Note: the PDK is modified. The flow below ran on IHP SG13G2 with a modified .lib file, in which the cells' delays, pin capacitances and power were randomly rescaled. The results are therefore not those of the original IHP SG13G2. The other PDK files (.lef, .gds, wire RC) are unchanged.

$ cat src/rtl/cntry_car_detector_pkg.sv
// Shared encodings for the country-road detector and the signal controller.
//   RED/YELLOW/GREEN : country-road signal codes driven by the controller
//   TRUE/FALSE       : single-bit logic constants
//   db_state_t       : loop debounce FSM states
package cntry_car_detector_pkg;

  localparam logic [1:0] RED    = 2'd0;
  localparam logic [1:0] YELLOW = 2'd1;
  localparam logic [1:0] GREEN  = 2'd2;

  localparam logic TRUE  = 1'b1;
  localparam logic FALSE = 1'b0;

  typedef enum logic [1:0] {
    IDLE      = 2'd0,
    RISE_WAIT = 2'd1,
    PRESENT   = 2'd2,
    FALL_WAIT = 2'd3
  } db_state_t;

endpackage

$ cat src/rtl/loop_debouncer.sv
// Loop sensor conditioning: two-flop synchronizer followed by a debounce FSM.
// A loop edge is accepted after DEBOUNCE consecutive equal synchronized samples.
// Ports:
//   clock      - system clock, rising edge
//   clear      - asynchronous active-low reset
//   loop_raw   - raw loop sensor, asynchronous to clock
//   arrive     - registered one-cycle pulse per accepted car
//   arrive_evt - combinational strobe: arrive will be 1 after the coming edge
//   db_state   - debounce FSM state (only with STUCK_DETECT_EN)
module loop_debouncer
  import cntry_car_detector_pkg::*;
#(
  parameter int unsigned DEBOUNCE = 3
) (
  input  logic      clock,
  input  logic      clear,
  input  logic      loop_raw,
  output logic      arrive,
  output logic      arrive_evt
`ifdef STUCK_DETECT_EN
  ,
  output db_state_t db_state
`endif
);

  localparam logic [3:0] DC_LAST = 4'(DEBOUNCE - 1);

  logic      sync1;
  logic      s;
  db_state_t state;
  db_state_t state_nxt;
  logic [3:0] dc;
  logic [3:0] dc_nxt;
  logic      arrive_nxt;

  always_ff @(posedge clock or negedge clear) begin
    if (!clear) begin
      sync1  <= 1'b0;
      s      <= 1'b0;
      state  <= IDLE;
      dc     <= '0;
      arrive <= FALSE;
    end else begin
      sync1  <= loop_raw;
      s      <= sync1;
      state  <= state_nxt;
      dc     <= dc_nxt;
      arrive <= arrive_nxt;
    end
  end

  // With DEBOUNCE=1 the wait states are skipped entirely.
  always_comb begin
    state_nxt  = state;
    dc_nxt     = dc;
    arrive_nxt = FALSE;
    case (state)
      IDLE: begin
        if (s) begin
          if (DEBOUNCE == 1) begin
            state_nxt  = PRESENT;
            dc_nxt     = '0;
            arrive_nxt = TRUE;
          end else begin
            state_nxt = RISE_WAIT;
            dc_nxt    = 4'd1;
          end
        end
      end
      RISE_WAIT: begin
        if (!s) begin
          state_nxt = IDLE;
          dc_nxt    = '0;
        end else if (dc == DC_LAST) begin
          state_nxt  = PRESENT;
          dc_nxt     = '0;
          arrive_nxt = TRUE;
        end else begin
          dc_nxt = dc + 4'd1;
        end
      end
      PRESENT: begin
        if (!s) begin
          if (DEBOUNCE == 1) begin
            state_nxt = IDLE;
            dc_nxt    = '0;
          end else begin
            state_nxt = FALL_WAIT;
            dc_nxt    = 4'd1;
          end
        end
      end
      FALL_WAIT: begin
        if (s) begin
          state_nxt = PRESENT;
          dc_nxt    = '0;
        end else if (dc == DC_LAST) begin
          state_nxt = IDLE;
          dc_nxt    = '0;
        end else begin
          dc_nxt = dc + 4'd1;
        end
      end
      default: begin
        state_nxt = IDLE;
        dc_nxt    = '0;
      end
    endcase
  end

  assign arrive_evt = arrive_nxt;

`ifdef STUCK_DETECT_EN
  assign db_state = state;
`endif

endmodule

$ cat src/rtl/cntry_car_detector.sv
// Country-road car detector: debounces the loop sensor, queues arriving cars
// and retires one car every PASS_CYCLES cycles of country-road GREEN.
// Optional feature macro: STUCK_DETECT_EN (loop held high STUCK_CYCLES
// PRESENT cycles flags a failed sensor and empties the queue).
// Ports:
//   clock     - system clock, rising edge
//   clear     - asynchronous active-low reset
//   loop_raw  - raw loop sensor, asynchronous to clock
//   cntry     - country signal from controller (RED/YELLOW/GREEN; 3 = not GREEN)
//   x         - registered car-present request, equals car_count != 0
//   car_count - queued cars, saturating at 2^CNT_W-1
//   arrive    - one-cycle pulse per accepted car
//   stuck     - sensor fault flag (0 without STUCK_DETECT_EN)
module cntry_car_detector
  import cntry_car_detector_pkg::*;
#(
  parameter int unsigned DEBOUNCE     = 3,
  parameter int unsigned PASS_CYCLES  = 4,
  parameter int unsigned CNT_W        = 4
`ifdef STUCK_DETECT_EN
  ,
  parameter int unsigned STUCK_CYCLES = 64
`endif
) (
  input  logic             clock,
  input  logic             clear,
  input  logic             loop_raw,
  input  logic [1:0]       cntry,
  output logic             x,
  output logic [CNT_W-1:0] car_count,
  output logic             arrive,
  output logic             stuck
);

  localparam logic [3:0] PC_LAST = 4'(PASS_CYCLES - 1);

  logic             arrive_evt;
  logic             arr_ok;
  logic             force_clr;
  logic             green;
  logic             has_car;
  logic             depart;
  logic [3:0]       pc;
  logic [3:0]       pc_nxt;
  logic [CNT_W-1:0] count_nxt;

`ifdef STUCK_DETECT_EN
  db_state_t db_state;
`endif

  loop_debouncer #(
    .DEBOUNCE (DEBOUNCE)
  ) u_debouncer (
    .clock      (clock),
    .clear      (clear),
    .loop_raw   (loop_raw),
    .arrive     (arrive),
    .arrive_evt (arrive_evt)
`ifdef STUCK_DETECT_EN
    ,
    .db_state   (db_state)
`endif
  );

`ifdef STUCK_DETECT_EN
  localparam int unsigned SC_W = $clog2(STUCK_CYCLES) + 1;
  localparam logic [SC_W-1:0] SC_LAST = SC_W'(STUCK_CYCLES - 1);

  logic [SC_W-1:0] sc;
  logic            stuck_set;

  assign stuck_set = (db_state == PRESENT) && !stuck && (sc == SC_LAST);

  // The fault holds until the loop debounces back to IDLE.
  always_ff @(posedge clock or negedge clear) begin
    if (!clear) begin
      sc    <= '0;
      stuck <= FALSE;
    end else if (db_state == IDLE) begin
      sc    <= '0;
      stuck <= FALSE;
    end else if (stuck_set) begin
      stuck <= TRUE;
    end else if ((db_state == PRESENT) && !stuck) begin
      sc <= sc + 1'b1;
    end
  end

  assign arr_ok    = arrive_evt & ~stuck;
  assign force_clr = stuck_set;
`else
  assign stuck     = FALSE;
  assign arr_ok    = arrive_evt;
  assign force_clr = FALSE;
`endif

  assign green   = (cntry == GREEN);
  assign has_car = (car_count != '0);
  assign depart  = green && has_car && (pc == PC_LAST);

  always_comb begin
    pc_nxt = pc + 4'd1;
    if (!green || !has_car || depart) pc_nxt = '0;
  end

  // Counter reacts to the arrive strobe so car_count, x and arrive move together.
  always_comb begin
    count_nxt = car_count;
    case ({arr_ok, depart})
      2'b10:   count_nxt = (car_count == '1) ? car_count : car_count + 1'b1;
      2'b01:   count_nxt = car_count - 1'b1;
      default: count_nxt = car_count;
    endcase
    if (force_clr) count_nxt = '0;
  end

  always_ff @(posedge clock or negedge clear) begin
    if (!clear) begin
      pc        <= '0;
      car_count <= '0;
      x         <= FALSE;
    end else begin
      pc        <= pc_nxt;
      car_count <= count_nxt;
      x         <= (count_nxt != '0);
    end
  end

endmodule

$ cat config.mk
export PLATFORM = ihp-sg13g2
export DESIGN_NAME = cntry_car_detector
export DESIGN_NICKNAME = d
export VERILOG_FILES = /design/src/rtl/cntry_car_detector_pkg.sv /design/src/rtl/loop_debouncer.sv /design/src/rtl/cntry_car_detector.sv
export SDC_FILE = /design/constraint.sdc
export NUM_CORES = 1
export LEC_CHECK = 0
export BUFFER_PORTS_ARGS = -buffer_cell sg13g2_buf_2
export CORE_AREA = 18 18 81 84
export CTS_CLUSTER_SIZE = 8
export DETAILED_ROUTE_END_ITERATION = 6
export DIE_AREA = 0 0 99 102
export GPL_ROUTABILITY_DRIVEN = 0
export LIB_FILES = /design/modified/sg13g2_stdcell_typ_1p20V_25C.lib
export PLACE_DENSITY = 0.66
export RECOVER_POWER = 100
export SYNTH_ARGS = -nofsm -noshare
export SYNTH_HDL_FRONTEND = slang
export SYNTH_SLANG_ARGS = --single-unit
$ cat constraint.sdc
create_clock -name clock -period 2.76 [get_ports clock]
set_clock_uncertainty 0.05 [all_clocks]
set_input_delay 0.552 -clock clock [delete_from_list [all_inputs] [get_ports clock]]
set_output_delay 0.552 -clock clock [all_outputs]
set_load 0.01 [all_outputs]
$ cat ihp-sg13g2_excerpts/config.mk
# Some lines of ihp-sg13g2/config.mk
# A value set with ?= is a default, which the design's own settings replace.
export DONT_USE_CELLS += \
sg13g2_lgcp_1 \
sg13g2_sighold \
sg13g2_slgcp_1 \
sg13g2_dfrbp_2
export CORE_MARGIN ?= 17.5
export PLACE_DENSITY ?= 0.65
export MIN_ROUTING_LAYER    ?= Metal2
export MAX_ROUTING_LAYER    ?= Metal5
$ cat ihp-sg13g2_excerpts/tech.lef
# Some lines of ihp-sg13g2/lef/sg13g2_tech.lef
LAYER Metal2
  TYPE ROUTING ;
  DIRECTION VERTICAL ;
  PITCH 0.48 ;
  WIDTH 0.20 ;
END Metal2
LAYER Metal3
  TYPE ROUTING ;
  DIRECTION HORIZONTAL ;
  PITCH 0.42 ;
  WIDTH 0.20 ;
END Metal3
LAYER Metal4
  TYPE ROUTING ;
  DIRECTION VERTICAL ;
  PITCH 0.48 ;
  WIDTH 0.20 ;
END Metal4
LAYER Metal5
  TYPE ROUTING ;
  DIRECTION HORIZONTAL ;
  PITCH 0.42 ;
  WIDTH 0.20 ;
END Metal5
# Some lines of ihp-sg13g2/lef/sg13g2_stdcell.lef
SITE CoreSite
  CLASS CORE ;
  SIZE 0.48 BY 3.78 ;
END CoreSite
$ cat ihp-sg13g2_excerpts/setRC.tcl
# Some lines of ihp-sg13g2/setRC.tcl
# Resistance in kohm and capacitance in pF, per um of wire. Final timing uses extracted values instead.
set_layer_rc -layer Metal2 -resistance 2.53519E-03 -capacitance 1.69121E-04
set_layer_rc -layer Metal3 -resistance 1.54329E-03 -capacitance 1.82832E-04
set_layer_rc -layer Metal4 -resistance 6.31424E-04 -capacitance 1.66454E-04
set_layer_rc -layer Metal5 -resistance 6.84051E-04 -capacitance 8.57431E-05
set_wire_rc -signal -resistance 2.07259E-03 -capacitance 1.73072E-04
set_wire_rc -clock -resistance 2.48603E-03 -capacitance 1.44812E-04
$ cat ihp-sg13g2_excerpts/modified/cells.lib
/* Modified .lib (not the original IHP SG13G2 values) */
/* An excerpt, not the whole library; the values are the modified ones that the flow read. It holds,
   for a selection of cell families, the type with the most total area after synthesis of run 1. It
   also covers part of the worst setup path after layout of run 1. Some of that path's arcs have
   their delay table, with only the index points near the path's slews and loads. Where several
   tables fit an arc's edges, the slowest sets its delay; tables that set no delay on this path are
   left out. The other tables are samples, cut to their first index points. Other cells, attributes
   and tables are omitted. */
/* /design/modified/sg13g2_stdcell_typ_1p20V_25C.lib (modified) */
library (sg13g2_stdcell_typ_1p20V_25C) {
  delay_model : table_lookup;
  capacitive_load_unit (1,pf);
  leakage_power_unit : "1pW";
  time_unit : "1ns";
  voltage_unit : "1V";
  nom_voltage : 1.2;
  power_lut_template (POWER_7x7ds1) {
    variable_1 : input_transition_time;
    variable_2 : total_output_net_capacitance;
  }
  lu_table_template (TIMING_DELAY_7x7ds1) {
    variable_1 : input_net_transition;
    variable_2 : total_output_net_capacitance;
  }
  power_lut_template (passive_POWER_7x1ds1) {
    variable_1 : input_transition_time;
  }
  cell (sg13g2_a21o_1) {
    area : 12.7008;
    cell_leakage_power : 202.619;
    pin (X) {
      direction : "output";
      function : "((A1*A2)+B1)";
      max_capacitance : 0.3;
      timing () {
        related_pin : "A1";
        timing_sense : positive_unate;
        timing_type : combinational;
        when : "!B1";
        cell_fall (TIMING_DELAY_7x7ds1) {
          index_1 ("0.0186, 0.0966");
          index_2 ("0.001, 0.0234, 0.039");
          values ( \
            "0.0662625, 0.112082, 0.137793", \
            "0.0877781, 0.134086, 0.159923" \
          );
        }
      }
    }
    pin (A1) {
      direction : "input";
      capacitance : 0.00307087;
    }
    pin (A2) {
      direction : "input";
      capacitance : 0.00317229;
    }
    pin (B1) {
      direction : "input";
      capacitance : 0.00297374;
    }
  }
  cell (sg13g2_and2_1) {
    area : 9.072;
    cell_leakage_power : 194.03;
    pin (X) {
      direction : "output";
      function : "(A*B)";
      max_capacitance : 0.3;
      timing () {
        related_pin : "B";
        timing_sense : positive_unate;
        timing_type : combinational;
        cell_fall (TIMING_DELAY_7x7ds1) {
          index_1 ("0.0966, 0.174");
          index_2 ("0.001, 0.0234, 0.039");
          values ( \
            "0.0954186, 0.151917, 0.18641", \
            "0.118445, 0.176264, 0.210874" \
          );
        }
      }
    }
    pin (A) {
      direction : "input";
      capacitance : 0.00231373;
    }
    pin (B) {
      direction : "input";
      capacitance : 0.00230787;
    }
  }
  cell (sg13g2_buf_2) {
    area : 9.072;
    pin (X) {
      direction : "output";
      function : "A";
      max_capacitance : 0.6;
      timing () {
        related_pin : "A";
        timing_sense : positive_unate;
        timing_type : combinational;
        cell_fall (TIMING_DELAY_7x7ds1) {
          index_1 ("0.0186, 0.0966");
          index_2 ("0.001, 0.0468");
          values ( \
            "0.0634896, 0.127471", \
            "0.101222, 0.166555" \
          );
        }
      }
    }
    pin (A) {
      direction : "input";
      capacitance : 0.00261926;
    }
  }
  cell (sg13g2_buf_4) {
    area : 14.5152;
    cell_leakage_power : 647.72;
    pin (X) {
      direction : "output";
      function : "A";
      max_capacitance : 1.2;
    }
    pin (A) {
      direction : "input";
      capacitance : 0.00370215;
    }
  }
  cell (sg13g2_dfrbpq_1) {
    area : 48.9888;
    cell_leakage_power : 735.143;
    pin (Q) {
      direction : "output";
      function : "IQ";
      max_capacitance : 0.3;
      timing () {
        related_pin : "CLK";
        timing_sense : non_unate;
        timing_type : rising_edge;
        cell_rise (TIMING_DELAY_7x7ds1) {
          index_1 ("0.0186, 0.0966, 0.174");
          index_2 ("0.001, 0.0234");
          values ( \
            "0.132865, 0.188323", \
            "0.164801, 0.220747", \
            "0.186619, 0.242462" \
          );
        }
      }
    }
    pin (CLK) {
      direction : "input";
      capacitance : 0.00238192;
      internal_power () {
        rise_power (passive_POWER_7x1ds1) {
          index_1 ("0.0186, 0.0966, 0.174");
          values ( \
            "0.0152446, 0.0147115, 0.0147479" \
          );
        }
      }
    }
    pin (D) {
      direction : "input";
      capacitance : 0.00122087;
    }
    pin (RESET_B) {
      direction : "input";
      capacitance : 0.00437453;
    }
    ff (IQ,IQN) {
      clear : "RESET_B'";
      clocked_on : "CLK";
      next_state : "D";
    }
  }
  cell (sg13g2_inv_1) {
    area : 5.4432;
    cell_leakage_power : 65.5233;
    pin (Y) {
      direction : "output";
      function : "!(A)";
      max_capacitance : 0.3;
      timing () {
        related_pin : "A";
        timing_sense : negative_unate;
        timing_type : combinational;
        cell_rise (TIMING_DELAY_7x7ds1) {
          index_1 ("0.0186, 0.0966");
          index_2 ("0.001, 0.0234, 0.039");
          values ( \
            "0.0164518, 0.0679175, 0.10251", \
            "0.0318667, 0.101903, 0.137874" \
          );
        }
      }
    }
    pin (A) {
      direction : "input";
      capacitance : 0.00255203;
    }
  }
  cell (sg13g2_mux2_1) {
    area : 18.144;
    cell_leakage_power : 236.485;
    pin (X) {
      direction : "output";
      function : "(!S*A0)+(S*A1)";
      max_capacitance : 0.3;
      timing () {
        related_pin : "A0";
        timing_sense : positive_unate;
        timing_type : combinational;
        cell_rise (TIMING_DELAY_7x7ds1) {
          index_1 ("0.0186, 0.0966");
          index_2 ("0.001, 0.0234");
          values ( \
            "0.0738744, 0.139909", \
            "0.107082, 0.173428" \
          );
        }
      }
    }
    pin (A0) {
      direction : "input";
      capacitance : 0.00344788;
    }
    pin (A1) {
      direction : "input";
      capacitance : 0.00357692;
    }
    pin (S) {
      direction : "input";
      capacitance : 0.00626238;
    }
  }
  cell (sg13g2_nand2_1) {
    area : 7.2576;
    cell_leakage_power : 82.0581;
    pin (Y) {
      direction : "output";
      function : "!(A*B)";
      max_capacitance : 0.3;
      internal_power () {
        related_pin : "B";
        rise_power (POWER_7x7ds1) {
          index_1 ("0.0186, 0.0966, 0.174");
          index_2 ("0.001, 0.0234, 0.039");
          values ( \
            "0.00195651, 0.00210449, 0.00207974", \
            "0.0018035, 0.00196796, 0.00197317", \
            "0.00192019, 0.0019061, 0.00194332" \
          );
        }
      }
    }
    pin (A) {
      direction : "input";
      capacitance : 0.00334768;
    }
    pin (B) {
      direction : "input";
      capacitance : 0.00345462;
    }
  }
  cell (sg13g2_nand2b_1) {
    area : 9.072;
    pin (Y) {
      direction : "output";
      function : "!(!A_N*B)";
      max_capacitance : 0.3;
      timing () {
        related_pin : "A_N";
        timing_sense : positive_unate;
        timing_type : combinational;
        cell_fall (TIMING_DELAY_7x7ds1) {
          index_1 ("0.0186, 0.0966");
          index_2 ("0.001, 0.0234");
          values ( \
            "0.0444817, 0.112667", \
            "0.0673493, 0.135956" \
          );
        }
      }
    }
    pin (A_N) {
      direction : "input";
      capacitance : 0.00260093;
    }
    pin (B) {
      direction : "input";
      capacitance : 0.00350943;
    }
  }
  cell (sg13g2_nor2_1) {
    area : 7.2576;
    cell_leakage_power : 113.605;
    pin (Y) {
      direction : "output";
      function : "!(A+B)";
      max_capacitance : 0.3;
      timing () {
        related_pin : "A";
        timing_sense : negative_unate;
        timing_type : combinational;
        cell_rise (TIMING_DELAY_7x7ds1) {
          index_1 ("0.0186, 0.0966, 0.174");
          index_2 ("0.001, 0.0234");
          values ( \
            "0.0285246, 0.117584", \
            "0.0446152, 0.138747", \
            "0.0533582, 0.157213" \
          );
        }
      }
      internal_power () {
        related_pin : "B";
        rise_power (POWER_7x7ds1) {
          index_1 ("0.0186, 0.0966");
          index_2 ("0.001, 0.0234, 0.039");
          values ( \
            "0.00210409, 0.00249764, 0.0025", \
            "0.00202551, 0.00225905, 0.0022925" \
          );
        }
      }
    }
    pin (A) {
      direction : "input";
      capacitance : 0.00249336;
    }
    pin (B) {
      direction : "input";
      capacitance : 0.00239363;
    }
  }
  cell (sg13g2_o21ai_1) {
    area : 9.072;
    cell_leakage_power : 155.767;
    pin (Y) {
      direction : "output";
      function : "!((A1+A2)*B1)";
      max_capacitance : 0.3;
      timing () {
        related_pin : "A1";
        timing_sense : negative_unate;
        timing_type : combinational;
        cell_rise (TIMING_DELAY_7x7ds1) {
          index_1 ("0.0186, 0.0966");
          index_2 ("0.001, 0.0234");
          values ( \
            "0.0528048, 0.176665", \
            "0.0753252, 0.202265" \
          );
        }
      }
    }
    pin (A1) {
      direction : "input";
      capacitance : 0.0034727;
    }
    pin (A2) {
      direction : "input";
      capacitance : 0.00344082;
    }
    pin (B1) {
      direction : "input";
      capacitance : 0.00330592;
    }
  }
  cell (sg13g2_or2_1) {
    area : 9.072;
    cell_leakage_power : 198.768;
    pin (X) {
      direction : "output";
      function : "(A+B)";
      max_capacitance : 0.3;
    }
    pin (A) {
      direction : "input";
      capacitance : 0.00219719;
    }
    pin (B) {
      direction : "input";
      capacitance : 0.00204444;
    }
  }
  cell (sg13g2_or4_1) {
    area : 14.5152;
    pin (X) {
      direction : "output";
      function : "(A+B+C+D)";
      max_capacitance : 0.3;
      timing () {
        related_pin : "A";
        timing_sense : positive_unate;
        timing_type : combinational;
        cell_fall (TIMING_DELAY_7x7ds1) {
          index_1 ("0.0186, 0.0966, 0.174");
          index_2 ("0.0234, 0.039");
          values ( \
            "0.341615, 0.392944", \
            "0.37432, 0.426547", \
            "0.398714, 0.450501" \
          );
        }
      }
    }
    pin (A) {
      direction : "input";
      capacitance : 0.00230319;
    }
    pin (B) {
      direction : "input";
      capacitance : 0.00222246;
    }
    pin (C) {
      direction : "input";
      capacitance : 0.00219331;
    }
    pin (D) {
      direction : "input";
      capacitance : 0.00212024;
    }
  }
  cell (sg13g2_tielo) {
    area : 7.2576;
    cell_leakage_power : 65.3682;
    pin (L_LO) {
      direction : "output";
      function : "0";
    }
  }
  cell (sg13g2_xor2_1) {
    area : 14.5152;
    cell_leakage_power : 179.272;
    pin (X) {
      direction : "output";
      function : "(A^B)";
      max_capacitance : 0.3;
      timing () {
        related_pin : "A";
        timing_sense : non_unate;
        timing_type : combinational;
        cell_rise (TIMING_DELAY_7x7ds1) {
          index_1 ("0.0186, 0.0966, 0.174");
          index_2 ("0.001, 0.0234");
          values ( \
            "0.0645988, 0.209734", \
            "0.0960736, 0.246144", \
            "0.115335, 0.276793" \
          );
        }
      }
    }
    pin (A) {
      direction : "input";
      capacitance : 0.00718159;
    }
    pin (B) {
      direction : "input";
      capacitance : 0.00641951;
    }
  }
}
(results with the modified .lib)
== Use of the excerpt's cells after synthesis of run 1 ==
{| class="wikitable"
|+ Instances and area
! library cell !! number !! total area (sq um)
|-
| dfrbpq_1 || 18 || 881.8
|-
| nor2_1 || 10 || 72.6
|-
| nand2_1 || 8 || 58.1
|-
| a21o_1 || 4 || 50.8
|-
| xor2_1 || 3 || 43.5
|-
| mux2_1 || 2 || 36.3
|-
| o21ai_1 || 4 || 36.3
|-
| buf_4 || 2 || 29.0
|-
| nand2b_1 || 3 || 27.2
|-
| and2_1 || 2 || 18.1
|-
| or2_1 || 2 || 18.1
|-
| or4_1 || 1 || 14.5
|-
| inv_1 || 2 || 10.9
|-
| tielo || 1 || 7.3
|-
| other types (14) || 31 || 348.4
|-
| total || 93 || 1652.9
|}

== Cell delays on the worst setup path of the routed design of run 1 ==
With extracted wires. A load is pins plus wire; the timer also models wire resistance, so a delay can differ from the table's value at that load.

* Path type: input port to flip-flop
* Arrival at the input port: 0.5520 ns

{| class="wikitable"
|+ Arcs
! library cell !! pins !! transitions !! wire delay to the input (ns) !! input slew (ns) !! fanout !! load (pF) !! cell delay (ns)
|-
| buf_2 || A to X || fall to fall || 0.0000 || 0.0001 || 1 || 0.0046 || 0.0595
|-
| nand2b_1 || A_N to Y || fall to fall || 0.0000 || 0.0208 || 2 || 0.0056 || 0.0592
|-
| or4_1 || A to X || fall to fall || 0.0000 || 0.0326 || 6 || 0.0250 || 0.3525
|-
| and2_1 || B to X || fall to fall || 0.0004 || 0.1356 || 5 || 0.0223 || 0.1613
|-
| a21o_1 || A1 to X || fall to fall || 0.0001 || 0.0778 || 1 || 0.0036 || 0.0880
|-
| a221oi_1 || A2 to Y || fall to rise || 0.0000 || 0.0212 || 1 || 0.0024 || 0.0952
|}

* Arrival time: 1.3683 ns
* Data required time: 2.7986 ns
* Slack: 1.4303 ns

(results with the modified .lib)
==> results of run 1 <==
## routing by layer
metal,vias to the layer above,track usage (%),share of wire [%]
Metal5,-,0,0
Metal4,0,0,1.8
Metal3,8,6.35,44
Metal2,364,10.1,54
Metal1,373,-,-
## power groups by stage
stage	clock network, mW	registers, mW	logic, mW
2_1_floorplan	0	0.657	0.139
3_3_place_gp	0	0.650	0.198
3_5_place_dp	0	0.653	0.201
4_1_cts	0.0963	0.645	0.203
5_1_grt	0.108	0.650	0.220
6_report	0.0947	0.644	0.197
## cells in the mapped netlist
master,instances,area [um^2]
nand4_1,1,10.9
nand3b_1,4,50.8
buf_1,1,7.26
nor2b_1,2,18.1
nor4_1,1,10.9
nand3_1,5,45.4
and2_2,1,10.9
buf_4,2,29.0
a21o_1,4,50.8
or2_1,2,18.1
inv_1,2,10.9
nor4_2,1,21.8
nand2_1,8,58.1
a221oi_1,2,29.0
tielo,1,7.26
and2_1,2,18.1
and3_1,1,12.7
nor2_1,10,72.6
or4_1,1,14.5
xor2_1,3,43.5
nand2b_1,3,27.2
nor3_1,5,45.4
a21oi_1,4,36.3
o21ai_1,4,36.3
mux2_1,2,36.3
dfrbpq_1,18,882
xnor2_1,2,29.0
mux2_2,1,20.0
## registers in the layout (all words and copies together), names as in the netlist
signal	cells
u_debouncer.arrive	1
pc	4
x	1
car_count	4
u_debouncer.sync1	1
u_debouncer.s	1
u_debouncer.dc	4
u_debouncer.state	2
## critical path, cell delays in order
cell      delay, ns
buf_2          0.06
nand2b_1       0.06
or4_1          0.35
and2_1         0.16
a21o_1         0.09
a221oi_1       0.10
## final cells by class
type                            count  area [um^2]  area share, %
Clock buffer                        5         45.4           2.56
Timing Repair Buffer               15          114           6.44
Sequential cell                    18          882           49.7
Clock inverter                      2         10.9          0.613
Tie cell                            1         7.26          0.409
Multi-Input combinational cell     69          704           39.7
Inverter                            2         10.9          0.613
## how the worst min path moves through the flow
stage                                           start                 endpoint  slack, ns
after CTS                 u_debouncer.sync1$_DFF_PN0_  u_debouncer.s$_DFF_PN0_       0.12
after detailed placement  u_debouncer.sync1$_DFF_PN0_  u_debouncer.s$_DFF_PN0_       0.11
after global placement    u_debouncer.sync1$_DFF_PN0_  u_debouncer.s$_DFF_PN0_       0.11
after floorplan           u_debouncer.sync1$_DFF_PN0_  u_debouncer.s$_DFF_PN0_       0.10
after global routing      u_debouncer.sync1$_DFF_PN0_  u_debouncer.s$_DFF_PN0_       0.12
final                     u_debouncer.sync1$_DFF_PN0_  u_debouncer.s$_DFF_PN0_       0.12
## metrics by stage
step / hold slack [ns] / std cells / instance area (um^2) / utilization (%) / worst slack, ns
5_1_grt: 0.122 / 112 / 1770 / 44.3 / 1.40
2_1_floorplan: 0.105 / 93 / 1650 / - / 1.37
4_1_cts: 0.120 / 112 / 1800 / 44.9 / 1.44
6_report: 0.119 / 112 / 1770 / 44.3 / 1.43
3_3_place_gp: 0.106 / 105 / 1740 / 43.5 / 1.25
3_5_place_dp: 0.107 / 105 / 1740 / 43.5 / 1.23
## kinds of logic after synthesis
| kind of cell | synth area share (%) |
|---|---|
| simple gates | 26.3 |
| flops | 53.3 |
| compound gates | 9.22 |
| xor+xnor | 4.39 |
| buf+inv | 2.85 |
| mux | 3.40 |
| other cells | 0.439 |
==> summary.md, run 1 <==
| Metric | Value |
|---|---|
| Status | `complete, no violations` |
| First-pass GRT wire length | `4.27 mm` |
| Hold path depth | `0` |
| Reg clk slew, reported paths | `0.06 ns` |
| Combinational share of power | `between 20% and 30%` |
| CTS Buf Count | `5` |
| Final slew viol count | `0` |
| Die Area | `10100 um^2` |
| Metal2 wire length | `between 1 and 1.5 mm` |
| Startpoint types | `primary input` |
| Tmin final | `1.33 ns` |
| Pwr Total | `0.936 mW` |
| Peak Freq | `between 700 and 800 MHz` |
| CTS Buffer Depth | `2` |
| Syn Inst Count | `93` |
| Slew @ Worst Pin | `around 0.43 ns` |
| Setup violators final | `0` |
| Reg2reg end | `car_count[3]$_DFF_PN0_` |
| Clk pwr share | `between 10% and 20%` |
| Post-cts resize count | `0` |
| Avg Vias per Cell | `6.65` |
| Mapped cell area | `1650 um^2` |
| CTS tree | `done` |
| Post-route ant nets | `0` |
| Dpl hpwl | `1.91 mm` |
| Sequential share of power | `68.8%` |
| CP Capture Type | `flop` |
| Post-CTS Setup Inserts | `0` |
| # hold bufs at CTS | `0` |
| Fraction of layout cells with a size suffix above 1 | `8.04%` |
| Synthesized net count | `98` |
| Synth warn | `1` |
| Crit Path Max Fanout | `6` |
| Max-fanout violation count | `0` |
| RSZ-0062 raised after global routing | `false` |
| Number of global-route vias before repair | `726` |
| PortBufs | `10` |
| Horiz. Die Dim | `99 um` |
| Register area share after synthesis | `53.3%` |
| Post-Route WL | `2.66 mm` |
| Nets | `117` |
| Tap Count | `0` |
| Library cells used by synthesis | `28` |
| Max_cap viols | `0` |
| Global route overflow | `0` |
| # diodes | `0` |
| Detailed Routing Iterations Pass 1 | `4` |
| Fill count | `254` |
| Max-slew headroom | `~83%` |
| Drt wl/cell | `23.7 um` |
| IO Count | `12` |
| Commonest non-fill, non-tap cell in the layout | `dfrbpq_1` |
| Pin count of the biggest net entering global routing | `9` |
| DR iter-0 viols | `41` |
| Initial Util | `between 40 and 50%` |
| Metal3 wire len | `between 1 and 1.5 mm` |
| Htree depth | `2` |
| Switching share of power | `21.2%` |
| R2r startpoint | `u_debouncer.dc[0]$_DFFE_PN0P_` |
| Most frequent cells in the layout | `dfrbpq_1, buf_1, nor2_1` |
| Arrival time worst endpoint | `1.37 ns` |
| CP Data Required Time | `2.80 ns` |
| WS Path Type | `primary input to flop` |
| DRC | `0` |
| Cell Rows | `17` |
| Power per cell area | `527 nW/um^2` |
| Hold Path Class | `flop to flop` |
| WL Metal4 | `49 um` |
| Final hold violations | `0` |
| #FFs+latches synth | `18` |
| Post-synthesis area per instance | `17.8 um^2` |
| Vias | `745` |
| Antenna violations before repair | `0` |
| Clock Latency Late Sink | `0.20 ns` |
| Area Overhead vs Synth | `7.35%` |
| Net switching power figure | `0.199 mW` |
| Final TNS setup | `0 ns` |
| Worst reg2reg setup slack | `1.53 ns` |
| Peak VDD IR | `2700 uV` |
| Clock sinks | `18` |
| CP Capture Point | `car_count[2]$_DFF_PN0_` |
| Reg2Reg Depth | `5` |
| Clock root cell | `buf_2` |
| Final worst-path cycle share | `approximately half` |
| Pint | `0.737 mW` |
| Crit path from | `cntry[0]` |
| Pleak | `168 nW` |
| Core Area | `4010 um^2` |
| DIE HEIGHT | `102 um` |
| Tot GR Track Use | `4.02%` |
No activity file was read; power rests on OpenSTA's default activity.
==> inputs of run 2 (changes only) <==
- clock period: 2.76 -> 1.3 ns (I/O delays scaled with it)
(results with the modified .lib)
==> run 2 against run 1 <==
Critical path type is now flop to flop. Count of clock-buffer cells in the layout stayed put. First-iteration DRC count rose by 27%. Core utilization up 0.45 points. Power grew 110%. Wire length shrank 7.2%. Global-route usage shrank 0.073 points.
==> summary.md, run 2 (synthesized netlist as in run 1, its figures left out) <==
| Metric | Value |
|---|---|
| Post-place setup slack | `0.141 ns` |
| Clock sinks | `18` |
| Pwr Total | `1.98 mW` |
| Status | `complete, no violations` |
| RSZ-0062 raised after global routing | `false` |
| Final TNS setup | `0 ns` |
| Hold Path Class | `primary input to flop` |
| Sequential share of power | `around 69%` |
| GR Util Metal4 | `0.282%` |
| DIE HEIGHT | `102 um` |
| Final slew viol count | `0` |
| Htree depth | `2` |
| Startpoint types | `flop` |
| Post-CTS Setup Inserts | `0` |
| GRT Metal2 Usage | `10.0%` |
| R2r startpoint | `u_debouncer.dc[0]$_DFFE_PN0P_` |
| Net switching power figure | `between 0.4 and 0.5 mW` |
| Peak Freq | `about 900 MHz` |
| # diodes | `0` |
| IO Count | `12` |
| Reg2Reg Depth | `5` |
| CTS Buf Count | `5` |
| DR iter-0 viols | `between 50 and 60` |
| Pint | `roughly 1.6 mW` |
| Number of global-route vias before repair | `approximately 730` |
| Global route overflow | `0` |
| Largest registers | `car_count x4, pc x4, u_debouncer.dc x4` |
| Tmin final | `1.10 ns` |
| First-pass GRT wire length | `4.22 mm` |
| CTS tree | `done` |
| CP Data Required Time | `1.33 ns` |
| Worst setup margin | `0.198 ns` |
| Dpl hpwl | `1.82 mm` |
| Worst reg2reg setup slack | `0.20 ns` |
| Final hold violations | `0` |
| Nets | `118` |
| Max-fanout violation count | `0` |
| Reg2reg end | `car_count[3]$_DFF_PN0_` |
| Fraction of layout cells with a size suffix above 1 | `8.85%` |
| Detailed Routing Iterations Pass 1 | `4` |
| Initial Util | `between 40% and 50%` |
| Combinational share of power | `a little over a fifth` |
| Switching share of power | `20.7%` |
| WS Path Type | `flop to flop` |
| Hold path depth | `1` |
| HP Start | `loop_raw` |
| Reg clk slew, reported paths | `0.06 ns` |
| Crit path from | `u_debouncer.dc[0]$_DFFE_PN0P_` |
| Horiz. Die Dim | `99 um` |
| # hold bufs at CTS | `0` |
| Pin count of the biggest net entering global routing | `9` |
| Worst hold margin | `just under 0.1 ns` |
| Max_cap viols | `0` |
| Avg Vias per Cell | `6.12` |
| PortBufs | `10` |
| Core Area | `about 4000 um^2` |
| Cell Rows | `17` |
| Max-slew headroom | `89.1%` |
| Metal3 GRT Util | `5.91%` |
| Placed cell area | `1750 um^2` |
| Commonest non-fill, non-tap cell in the layout | `dfrbpq_1` |
| Clock root cell | `buf_2` |
| Final worst-path cycle share | `84.8%` |
| Setup violators final | `0` |
| Vias | `691` |
| Antenna violations before repair | `0` |
| Crit Path Max Fanout | `8` |
| Area Overhead vs Synth | `8.45%` |
| CTS Buffer Depth | `2` |
| Post-cts resize count | `0` |
| Clock Latency Late Sink | `0.20 ns` |
| Slew @ Worst Pin | `approximately 0.27 ns` |
| Clk pwr share | `about a tenth` |
| Drt wl/cell | `between 20 and 25 um` |
| CP Capture Type | `flop` |
| Pleak | `around 170 nW` |
| Peak VDD IR | `8800 uV` |
| Most frequent cells in the layout | `dfrbpq_1, buf_1, nor2_1` |
| Gr busiest metal | `Metal2` |
| Die Area | `10100 um^2` |
| Power per cell area | `1100 nW/um^2` |
| Tot GR Track Use | `3.94%` |
| Hold Path Sink | `u_debouncer.sync1$_DFF_PN0_` |
| Arrival time worst endpoint | `1.13 ns` |
| Tap Count | `0` |
| Post-Route WL | `2.47 mm` |
| DRC | `0` |
| Post-route ant nets | `0` |
| Design Area, Final | `1790 um^2` |
[run 2: cell types whose count changed in the layout (fill, tap and decap cells not counted)]
cell,previous run,this run
buf_1,12,13
nor4_1,2,1
nor4_2,0,1
[run 2: worst max-delay path by stage]
stage	slack, ns	cells after the start	endpoint
final	0.20	5	car_count[3]$_DFF_PN0_
after global routing	0.09	5	car_count[3]$_DFF_PN0_
after CTS	0.22	5	car_count[3]$_DFF_PN0_
after detailed placement	0.14	6	x$_DFF_PN0_
after global placement	0.14	6	x$_DFF_PN0_
after floorplan	0.20	6	car_count[2]$_DFF_PN0_
[run 2: power groups by stage]
stage          Combinational, mW  Sequential [mW]  Clock, mW
3_5_place_dp               0.422             1.39          0
3_3_place_gp               0.420             1.38          0
6_report                   0.412             1.37      0.194
2_1_floorplan              0.294             1.39          0
4_1_cts                    0.425             1.37      0.200
5_1_grt                    0.469             1.38      0.223
[run 2: routing by layer]
layer	up-vias	routed length, um
Metal1	372	-
Metal2	310	1320
Metal3	9	1110
Metal4	0	39
Metal5	-	0
[run 2: cell type report]
cell class | instances | area [um^2]
Clock buffer | 5 | 45.4
Clock inverter | 2 | 10.9
Fill cell | 243 | 2220
Inverter | 2 | 10.9
Multi-Input combinational cell | 69 | 715
Sequential cell | 18 | 882
Tie cell | 1 | 7.26
Timing Repair Buffer | 16 | 122
[run 2: per-stage QoR]
| stage | cells | utilization, % |
|---|---|---|
| 5_1_grt | 113 | 44.7 |
| 6_report | 113 | 44.7 |
| 4_1_cts | 113 | 45.1 |
| 3_3_place_gp | 106 | 43.7 |
| 3_5_place_dp | 106 | 43.7 |
| 2_1_floorplan | 93 | - |
[run 2: worst max-delay path: stages (launching register included)]
cell and delay (ns):
dfrbpq_1 0.21, nand3b_1 0.12, nor4_2 0.23, and2_1 0.20, nand3_1 0.08, a221oi_1 0.10
==> inputs of run 3 (changes only) <==
- clock period: 1.3 -> 1.1 ns (I/O delays scaled with it)
(results with the modified .lib)
==> run 3 against run 2 <==
Non-clock buffer count grew 11. Via count grew 9.6%. First-iteration DRC count shrank 12%. Critical path depth is the same. Critical path type unchanged. Fmax grew 5.1%. Largest power group unchanged. Combinational power grew 37%. Largest cell class unchanged. Core utilization grew 2.4 points. Global-route usage is essentially flat. Sequential power grew 17%. Worst setup slack lost 0.15 ns.
==> summary.md, run 3 (synthesized netlist as in run 1, its figures left out) <==
| Metric | Value |
|---|---|
| Clock Latency Late Sink | `around 0.19 ns` |
| Commonest non-fill, non-tap cell in the layout | `buf_1` |
| Slew @ Worst Pin | `about 0.23 ns` |
| Final slew viol count | `0` |
| Fill count | `~250` |
| PortBufs | `10` |
| # diodes | `0` |
| Die Area | `10100 um^2` |
| Crit Path Max Fanout | `5` |
| Worst reg2reg setup slack | `0.05 ns` |
| RSZ-0062 raised after global routing | `true` |
| CP Data Required Time | `1.12 ns` |
| Metal3 GRT Util | `5.95%` |
| Core Area | `approximately 4000 um^2` |
| Drt wl/cell | `22.1 um` |
| CTS tree | `done` |
| Worst setup margin | `0.0509 ns` |
| Tap Count | `0` |
| Max-fanout violation count | `0` |
| Post-place setup slack | `-0.0151 ns` |
| Area Overhead vs Synth | `14.2%` |
| WS Path Type | `flop to flop` |
| Power per cell area | `1270 nW/um^2` |
| Final TNS setup | `0 ns` |
| Status | `complete, no violations` |
| Hold Path Sink | `u_debouncer.sync1$_DFF_PN0_` |
| # hold bufs at CTS | `0` |
| GRT Metal2 Usage | `between 10 and 15%` |
| Hold Path Class | `primary input to flop` |
| Number of global-route vias before repair | `723` |
| DR iter-0 viols | `46` |
| Clock root cell | `buf_2` |
| Design Area, Final | `1890 um^2` |
| Horiz. Die Dim | `99 um` |
| Reg2reg end | `car_count[2]$_DFF_PN0_` |
| Pwr Total | `between 2 and 2.5 mW` |
| Worst hold margin | `0.0707 ns` |
| Metal3 wire len | `~1.1 mm` |
| Tot GR Track Use | `3.90%` |
| Nets | `approximately 130` |
| Startpoint types | `flop` |
| Final worst-path cycle share | `95.4%` |
| Cell Chain, Critical Path | `or2_1 > or4_1 > and2_2 > a21o_1 > a221oi_1` |
| Metal2 wire length | `approximately 1.5 mm` |
| First-pass GRT wire length | `4.24 mm` |
| Peak Freq | `953 MHz` |
| Gr busiest metal | `Metal2` |
| Delay-heaviest family, CP | `simple AND/OR/NAND/NOR gates` |
| Arrival time worst endpoint | `1.07 ns` |
| CP Capture Type | `flop` |
| Global route overflow | `0` |
| Buffers and inverters on the worst path | `0` |
| Setup violators final | `0` |
| IO Count | `12` |
| Final core occ | `47.1%` |
| Reg clk slew, reported paths | `0.06 ns` |
| Placed cell area | `around 1800 um^2` |
| Peak VDD IR | `8700 uV` |
| Pleak | `163 nW` |
| Reg2Reg Depth | `5` |
| DIE HEIGHT | `102 um` |
| Non-filler instance count after layout | `124` |
| Post-route ant nets | `0` |
| Most frequent cells in the layout | `buf_1, dfrbpq_1, buf_2` |
| Max_cap viols | `0` |
| Dpl hpwl | `approximately 2.1 mm` |
| Antenna violations before repair | `0` |
| Max-slew headroom | `91.0%` |
| Pin count of the biggest net entering global routing | `9` |
| Detailed Routing Iterations Pass 1 | `4` |
| Vias | `around 760` |
| Post-Route WL | `roughly 2.7 mm` |
| R2r startpoint | `pc[2]$_DFF_PN0_` |
| Fraction of layout cells with a size suffix above 1 | `14.5%` |
| Tmin final | `1.05 ns` |
| Final hold violations | `0` |
| Clock sinks | `18` |
| WL Metal4 | `120 um` |
| Htree depth | `2` |
| Largest registers | `car_count x4, pc x4, u_debouncer.dc x4` |
| CTS Buf Count | `5` |
| HP Start | `loop_raw` |
| Cell Rows | `17` |
| GR Util Metal4 | `0.0470%` |
| Avg Vias per Cell | `6.10` |
| Placed cells | `112` |
| DRC | `0` |
| CTS Buffer Depth | `2` |
| Slowest cell on the critical path | `or4_1` |
| Initial Util | `a little over 40%` |
| Largest stage delay, worst path | `0.28 ns` |
| Hold path depth | `1` |
==> run 3: cell types whose count changed in the layout (fill, tap and decap cells not counted), sizes merged <==
cell  previous run  this run
buf             21        32
==> run 3: routing by layer <==
| layer | vias up | share of wire [%] |
|---|---|---|
| Metal5 | - | 0 |
| Metal4 | 0 | 4.4 |
| Metal3 | 29 | 41 |
| Metal2 | 331 | 54 |
| Metal1 | 397 | - |
==> run 3: worst max-delay path by stage <==
stage                                from                     end  slack [ns]  depth (start not counted)
after floorplan                  cntry[0]  car_count[2]$_DFF_PN0_        0.04                          6
after global placement           cntry[0]  car_count[2]$_DFF_PN0_       -0.01                          6
after detailed placement         cntry[0]  car_count[2]$_DFF_PN0_       -0.02                          6
after CTS                 pc[3]$_DFF_PN0_  car_count[2]$_DFF_PN0_        0.06                          5
after global routing      pc[2]$_DFF_PN0_  car_count[1]$_DFF_PN0_       -0.02                          6
final                     pc[2]$_DFF_PN0_  car_count[2]$_DFF_PN0_        0.05                          5
==> run 3: timing repair <==
item,4_1_cts,5_1_grt
resized for setup,0,5
setup endpoints to repair,0,3
setup buffers,0,5
hold endpoints to repair,0,0
==> run 3: layout make-up <==
| class | instances | area, um^2 | share of cell area [%] |
|---|---|---|---|
| inverter | 2 | 10.9 | 0.577 |
| timing repair buffer | 27 | 207 | 11.0 |
| clock buffer | 5 | 45.4 | 2.40 |
| multi-input combinational | 69 | 717 | 38.0 |
| tie | 1 | 7.26 | 0.385 |
| sequential | 18 | 889 | 47.1 |
| clock inverter | 2 | 10.9 | 0.577 |
==> run 3: report_power, final <==
group | switching (mW) | internal (mW)
Clock | 0.130 | 0.0961
Combinational | 0.296 | 0.269
Sequential | 0.0788 | 1.52
==> run 3: worst register-to-register path: stages (launching register included) <==
cell      delay, ns
dfrbpq_2       0.17
or2_1          0.13
or4_1          0.28
and2_2         0.14
a21o_1         0.08
a221oi_1       0.09
